--- src/rtl/mips32_arb_pkg.sv ---
// Shared types and defaults for the MIPS32 instruction/data memory arbiter.
// Latency: n/a (types and constants only).
// Backpressure: n/a.
package mips32_arb_pkg;

  localparam int ARB_AW         = 9;   // 512-word memory
  localparam int ARB_DW         = 32;
  localparam int ARB_STARVE_MAX = 4;

  typedef enum logic [1:0] {
    IDLE    = 2'd0,
    BUSY_IF = 2'd1,
    BUSY_DM = 2'd2,
    RESP    = 2'd3
  } arb_state_e;

endpackage

--- src/rtl/mips32_arb_stats.sv ---
// Arbiter statistics: IDLE-cycle fetch/data conflicts and forced fetch wins.
// Latency: counters update on the edge after the qualifying cycle.
// Backpressure: none; both counters free-run and wrap at 2^32.
module mips32_arb_stats
  import mips32_arb_pkg::*;
(
  input  logic              clk1,
  input  logic              rst,
  input  logic              conflict_i,
  input  logic              starve_i,
  output logic [ARB_DW-1:0] conflict_cnt_o,
  output logic [ARB_DW-1:0] starve_cnt_o
);

  logic [ARB_DW-1:0] conflict_q, conflict_d;
  logic [ARB_DW-1:0] starve_q, starve_d;

  // Next-state: bump each counter on its event, natural wrap.
  always_comb begin
    conflict_d = conflict_q + (conflict_i ? 32'd1 : 32'd0);
    starve_d   = starve_q   + (starve_i   ? 32'd1 : 32'd0);
  end

  // Counter registers, cleared by reset.
  always_ff @(posedge clk1 or negedge rst) begin
    if (!rst) begin
      conflict_q <= '0;
      starve_q   <= '0;
    end else begin
      conflict_q <= conflict_d;
      starve_q   <= starve_d;
    end
  end

  assign conflict_cnt_o = conflict_q;
  assign starve_cnt_o   = starve_q;

endmodule

--- src/rtl/mips32_mem_arbiter.sv ---
// Arbitrates fetch and data ports onto one single-port memory; MIPS32_ARB_STATS_EN builds stat counters.
// Latency: grant in cycle 0, mem_req from cycle 1 until mem_ready, response pulse the cycle after.
// Backpressure: grants only in IDLE; data wins unless fetch starved STARVE_MAX times; halt blocks fetch grants.
module mips32_mem_arbiter
  import mips32_arb_pkg::*;
#(
  parameter int STARVE_MAX = ARB_STARVE_MAX,
  parameter int AW         = ARB_AW
) (
  input  logic              clk1,
  input  logic              rst,
  input  logic              if_req,
  input  logic [AW-1:0]     if_addr,
  output logic              if_gnt,
  output logic              if_rvalid,
  output logic [ARB_DW-1:0] if_rdata,
  input  logic              dm_req,
  input  logic              dm_we,
  input  logic [AW-1:0]     dm_addr,
  input  logic [ARB_DW-1:0] dm_wdata,
  output logic              dm_gnt,
  output logic              dm_done,
  output logic [ARB_DW-1:0] dm_rdata,
  input  logic              halt,
  input  logic              flush,
  output logic              mem_req,
  output logic              mem_we,
  output logic [AW-1:0]     mem_addr,
  output logic [ARB_DW-1:0] mem_wdata,
  input  logic [ARB_DW-1:0] mem_rdata,
  input  logic              mem_ready,
  output logic [ARB_DW-1:0] stat_conflict,
  output logic [ARB_DW-1:0] stat_starve
);

  localparam logic [3:0] SMAX = 4'(STARVE_MAX);

  arb_state_e        state_q;
  logic [3:0]        starve_q;
  logic              drop_q;
  logic [AW-1:0]     addr_q;
  logic              we_q;
  logic [ARB_DW-1:0] wdata_q;
  logic              mem_req_q;
  logic              if_rvalid_q, dm_done_q;
  logic [ARB_DW-1:0] if_rdata_q, dm_rdata_q;

  logic in_idle, if_ok, force_if, if_gnt_d, dm_gnt_d;

  // Grant decode; reset is folded in so grants read 0 while rst is low.
  always_comb begin
    in_idle  = (state_q == IDLE) && rst;
    if_ok    = if_req && !halt;
    force_if = (starve_q == SMAX) && if_ok;
    dm_gnt_d = in_idle && dm_req && !force_if;
    if_gnt_d = in_idle && if_ok && !dm_gnt_d;
  end

  // Main FSM: latch request, hold memory access until ready, one-cycle response.
  always_ff @(posedge clk1 or negedge rst) begin
    if (!rst) begin
      state_q     <= IDLE;
      drop_q      <= 1'b0;
      addr_q      <= '0;
      we_q        <= 1'b0;
      wdata_q     <= '0;
      mem_req_q   <= 1'b0;
      if_rvalid_q <= 1'b0;
      dm_done_q   <= 1'b0;
      if_rdata_q  <= '0;
      dm_rdata_q  <= '0;
    end else begin
      if_rvalid_q <= 1'b0;
      dm_done_q   <= 1'b0;
      case (state_q)
        IDLE: begin
          if (dm_gnt_d) begin
            addr_q    <= dm_addr;
            we_q      <= dm_we;
            wdata_q   <= dm_wdata;
            mem_req_q <= 1'b1;
            state_q   <= BUSY_DM;
          end else if (if_gnt_d) begin
            addr_q    <= if_addr;
            we_q      <= 1'b0;
            wdata_q   <= '0;
            mem_req_q <= 1'b1;
            drop_q    <= flush;
            state_q   <= BUSY_IF;
          end
        end
        BUSY_IF: begin
          // The access always completes; a flush only hides its result.
          if (mem_ready) begin
            mem_req_q <= 1'b0;
            drop_q    <= 1'b0;
            state_q   <= RESP;
            if (!(drop_q || flush)) begin
              if_rvalid_q <= 1'b1;
              if_rdata_q  <= mem_rdata;
            end
          end else if (flush) begin
            drop_q <= 1'b1;
          end
        end
        BUSY_DM: begin
          if (mem_ready) begin
            mem_req_q <= 1'b0;
            dm_done_q <= 1'b1;
            state_q   <= RESP;
            if (!we_q) dm_rdata_q <= mem_rdata;
          end
        end
        RESP:    state_q <= IDLE;
        default: state_q <= IDLE;
      endcase
    end
  end

  // Starve counter: counts data wins over a waiting fetch, saturating at the limit.
  always_ff @(posedge clk1 or negedge rst) begin
    if (!rst) begin
      starve_q <= '0;
    end else if (state_q == IDLE) begin
      if (if_gnt_d || !if_req) starve_q <= '0;
      else if (dm_gnt_d && starve_q != SMAX) starve_q <= starve_q + 4'd1;
    end
  end

  assign if_gnt    = if_gnt_d;
  assign dm_gnt    = dm_gnt_d;
  assign if_rvalid = if_rvalid_q;
  assign if_rdata  = if_rdata_q;
  assign dm_done   = dm_done_q;
  assign dm_rdata  = dm_rdata_q;
  assign mem_req   = mem_req_q;
  assign mem_we    = we_q;
  assign mem_addr  = addr_q;
  assign mem_wdata = wdata_q;

`ifdef MIPS32_ARB_STATS_EN
  logic conflict_ev, starve_ev;
  // A forced win is a fetch grant taken while data was also requesting.
  assign conflict_ev = in_idle && if_req && dm_req;
  assign starve_ev   = if_gnt_d && dm_req;

  mips32_arb_stats u_stats (
    .clk1           (clk1),
    .rst            (rst),
    .conflict_i     (conflict_ev),
    .starve_i       (starve_ev),
    .conflict_cnt_o (stat_conflict),
    .starve_cnt_o   (stat_starve)
  );
`else
  assign stat_conflict = '0;
  assign stat_starve   = '0;
`endif

endmodule
--- config.mk ---
export PLATFORM = asap7
export DESIGN_NAME = mips32_mem_arbiter
export DESIGN_NICKNAME = d
export VERILOG_FILES = /design/src/rtl/mips32_arb_pkg.sv /design/src/rtl/mips32_arb_stats.sv /design/src/rtl/mips32_mem_arbiter.sv
export SDC_FILE = /design/constraint.sdc
export NUM_CORES = 1
export LEC_CHECK = 0
export ABC_AREA = 0
export BUFFER_PORTS_ARGS = -buffer_cell BUFx2_ASAP7_75t_R
export CORE_ASPECT_RATIO = 0.9
export CORE_MARGIN = 1
export CORE_UTILIZATION = 50
export CORNER = BC
export DETAILED_ROUTE_END_ITERATION = 8
export PLACE_DENSITY = 0.87
export SETUP_SLACK_MARGIN = 40.0
export SLEW_MARGIN = 20
export SYNTH_ARGS = -nofsm -noshare
export SYNTH_HDL_FRONTEND = slang
export SYNTH_SLANG_ARGS = --single-unit
--- constraint.sdc ---
# times in ps, capacitances in fF
create_clock -name clk1 -period 230 [get_ports clk1]
set_clock_uncertainty 20 [all_clocks]
set_input_delay 23 -clock clk1 [delete_from_list [all_inputs] [get_ports clk1]]
set_output_delay 23 -clock clk1 [all_outputs]
set_load 5 [all_outputs]
==> metrics <==
pin count of the biggest net entering global routing 78; Final setup viols 2; Final nets 1,396; worst-margin pin slew 126 ps; crit path buf inv count 3; pwr dens 37,100 nW/um^2; io pins 265; post-synthesis adder-cell area fraction 0; most common cell in the netlist INVx1; clock period minus final worst setup slack 249 ps; normalized max-slew margin 0.606; number of global-route vias before repair 7,594; post-synthesis compound-gate area fraction 0.166; all-layer global routing usage 0.145; Clock Sink Count 116; synthesized cell area 79.6 sq um; DR pass1 iterations 4; Placed Area 99.5 sq um; final hold slack -0.417 ps; period utilization 1.08; leading cell types by count after synthesis INVx1, DFFASRHQNx1, BUFx2; Top delay family on crit path simple AND/OR/NAND/NOR gates; Post-Synthesis Cells 567; fmax 4020 MHz; final core occ 0.915; clock-pin slew on the worst setup and hold paths 13 ps; VDD IR-drop max 0.0107 V; Worst Hold Class primary input to register; CP Max Fanout 3; critical path startpoint category register; CP max-delay cell OR5x2; Max-Cap Viols 0; die height 14.0 microns; row count 44; Slew Viols, Final 0; area share of xor/xnor cells in the synthesized design 0.00202; wire length of the first global-routing pass 3890 microns; failing checks negative hold slack, negative setup slack; Netlist cell types 29; total grt overflow 0; drt wl/cell 2.37 microns; Seq/Total Area, Yosys 0.552; dpl ws 23.3 ps; total core area 157 sq um; Cell Chain, Critical Path INVx1, OR5x2, NAND2x2, INVx3, BUFx6f; Total Die Area 214 sq um; WL M3 1740 microns; synthesized area per cell 0.140 sq um; total power 5.34 mW; DRT Wirelength 3340 microns; clock tree buffer depth 2; final instance area 144 sq um; placed cells 958; Num CTS Buffers 17; fill cell count 404; root buffer cell BUFx4; fin cells 1,407; Setup crit end kind output port; Final ANT Viol Nets 0; Via-to-Cell Ratio 6.47; Die Wd 15.3 microns; ys flop type DFFASRHQNx1; TritonCTS clock tree done; GPL Wtd Cong 0.580; htree depth 4; main combinational cell family by area after synthesis compound AO/OA/AOI/OAI gates; critical path required time 187 ps; PortBufs 200; number of diodes 0; Clk Latency, worst-skew pair 64 ps; P&R area growth vs syn 80.8%; share of flip-flops with an asynchronous set or reset 1.00; Vias 9,109; synth top area cells DFFASRHQNx1, AO21x1, BUFx2; initial core utilization 0.506; DRC viols 0; share of cells above drive strength 1 0.573; post-synth top area share 0.552; Hold Fails Final Rpt 1; wire length on M2 852 microns; RSZ-0062 raised after global routing true; Seq cells post-synth 116; Crit Path Category register to output port; leading area contributor after synthesis DFFASRHQNx1; leakage 81.4 nW; crit path DAT 206 ps; fin worst setup slack -19.0 ps; 1st-iter DRT viols 283; status complete, but fails checks; simple-gate portion of the synthesized area 0.122; M4 WL 536 microns; Worst path max stage delay 45 ps; Post-DP HPWL 1360 microns; Yosys Warn Count 1
==> layout make-up <==
class	count	area, sq um	area share
clock inverters	9	0.802	0.00557
repair buffers	633	52.3	0.363
clock buffers	23	4.45	0.0309
well taps	88	2.57	0.0178
inverters	123	5.51	0.0383
multi-input cells	233	26.1	0.182
flip-flops and latches	116	44.0	0.306
tie cells	180	7.87	0.0547
repair inverters	2	0.292	0.00203
==> state kept, by name, summed over array words and instances (netlist names) <==
name,flops
dm_rdata,32
if_rdata,32
state_q,2
mem_wdata,32
drop_q,1
mem_req,1
mem_addr,9
mem_we,1
dm_done,1
if_rvalid,1
starve_q,4
==> timing repair <==
item,CTS,global route
gates resized for setup,116,33
pin swaps,89,25
setup endpoints to repair,82,130
hold buffers,208,133
cloned,14,5
hold endpoints to repair,232,52
setup buffers,20,37
==> cell families (layout without fill, tap and decap cells) <==
family / after synthesis / after routing
buf+inv: 216 / 790
simple gates: 107 / 107
other cells: 2 / 180
flops: 116 / 116
xor+xnor: 1 / 1
compound gates: 125 / 125
==> power by group <==
group	switching (mW)	internal, mW	total [mW]
registers	0.208	1.27	1.48
logic	1.60	1.33	2.93
clock network	0.366	0.563	0.928
total	2.17	3.17	5.34
==> worst reg2reg max path: stages (launching register included) <==
cell and delay [ps]:
DFFASRHQNx1 45, INVx1 12, OR5x2 46, BUFx3 18
BUFx6f 13, BUFx12f 15, BUFx6f 18, BUFx12f 13
AO32x1 24
==> worst paths after layout <==
kind	depth (start not counted)	slack (ps)	to	start
hold / removal	6	-0.4	dm_rdata[4]	mem_rdata[4]
setup / recovery	5	-19	dm_gnt	starve_q[1]
hold reg to reg	2	27	mem_req	mem_req
max in group asynchronous	6	126	dm_rdata[2]	rst
min in group asynchronous	6	7	mem_wdata[16]	rst
setup reg to reg	8	0.3	mem_wdata[11]	starve_q[1]
==> layout by cell type, fill, tap and decap left out, types with 16 or more instances in the layout <==
cell type and count:
AO21x1 69, NOR2x2 33, BUFx10 16, TIELOx1 64
TIEHIx1 116, AND2x4 16, BUFx3 49, DFFASRHQNx1 116
BUFx2 540, BUFx6f 28, INVx1 120, AO32x1 34
AND3x1 23
==> routing by layer <==
metal	GRT usage	up-vias	share of wire
M7	0	-	0
M6	0	0	0
M5	0.0495	0	0.064
M4	0.0657	240	0.16
M3	0.316	1206	0.52
M2	0.277	4609	0.26
M1	-	3054	-
==> metrics by stage <==
stage          TNS, ps  hold WS (ps)
3_5_place_dp         0          7.83
5_1_grt          -40.8        -0.112
3_3_place_gp         0          7.97
6_report         -31.5        -0.417
2_1_floorplan        0         -13.9
4_1_cts          -20.3         -35.6
(Power assumes the default switching activity.)
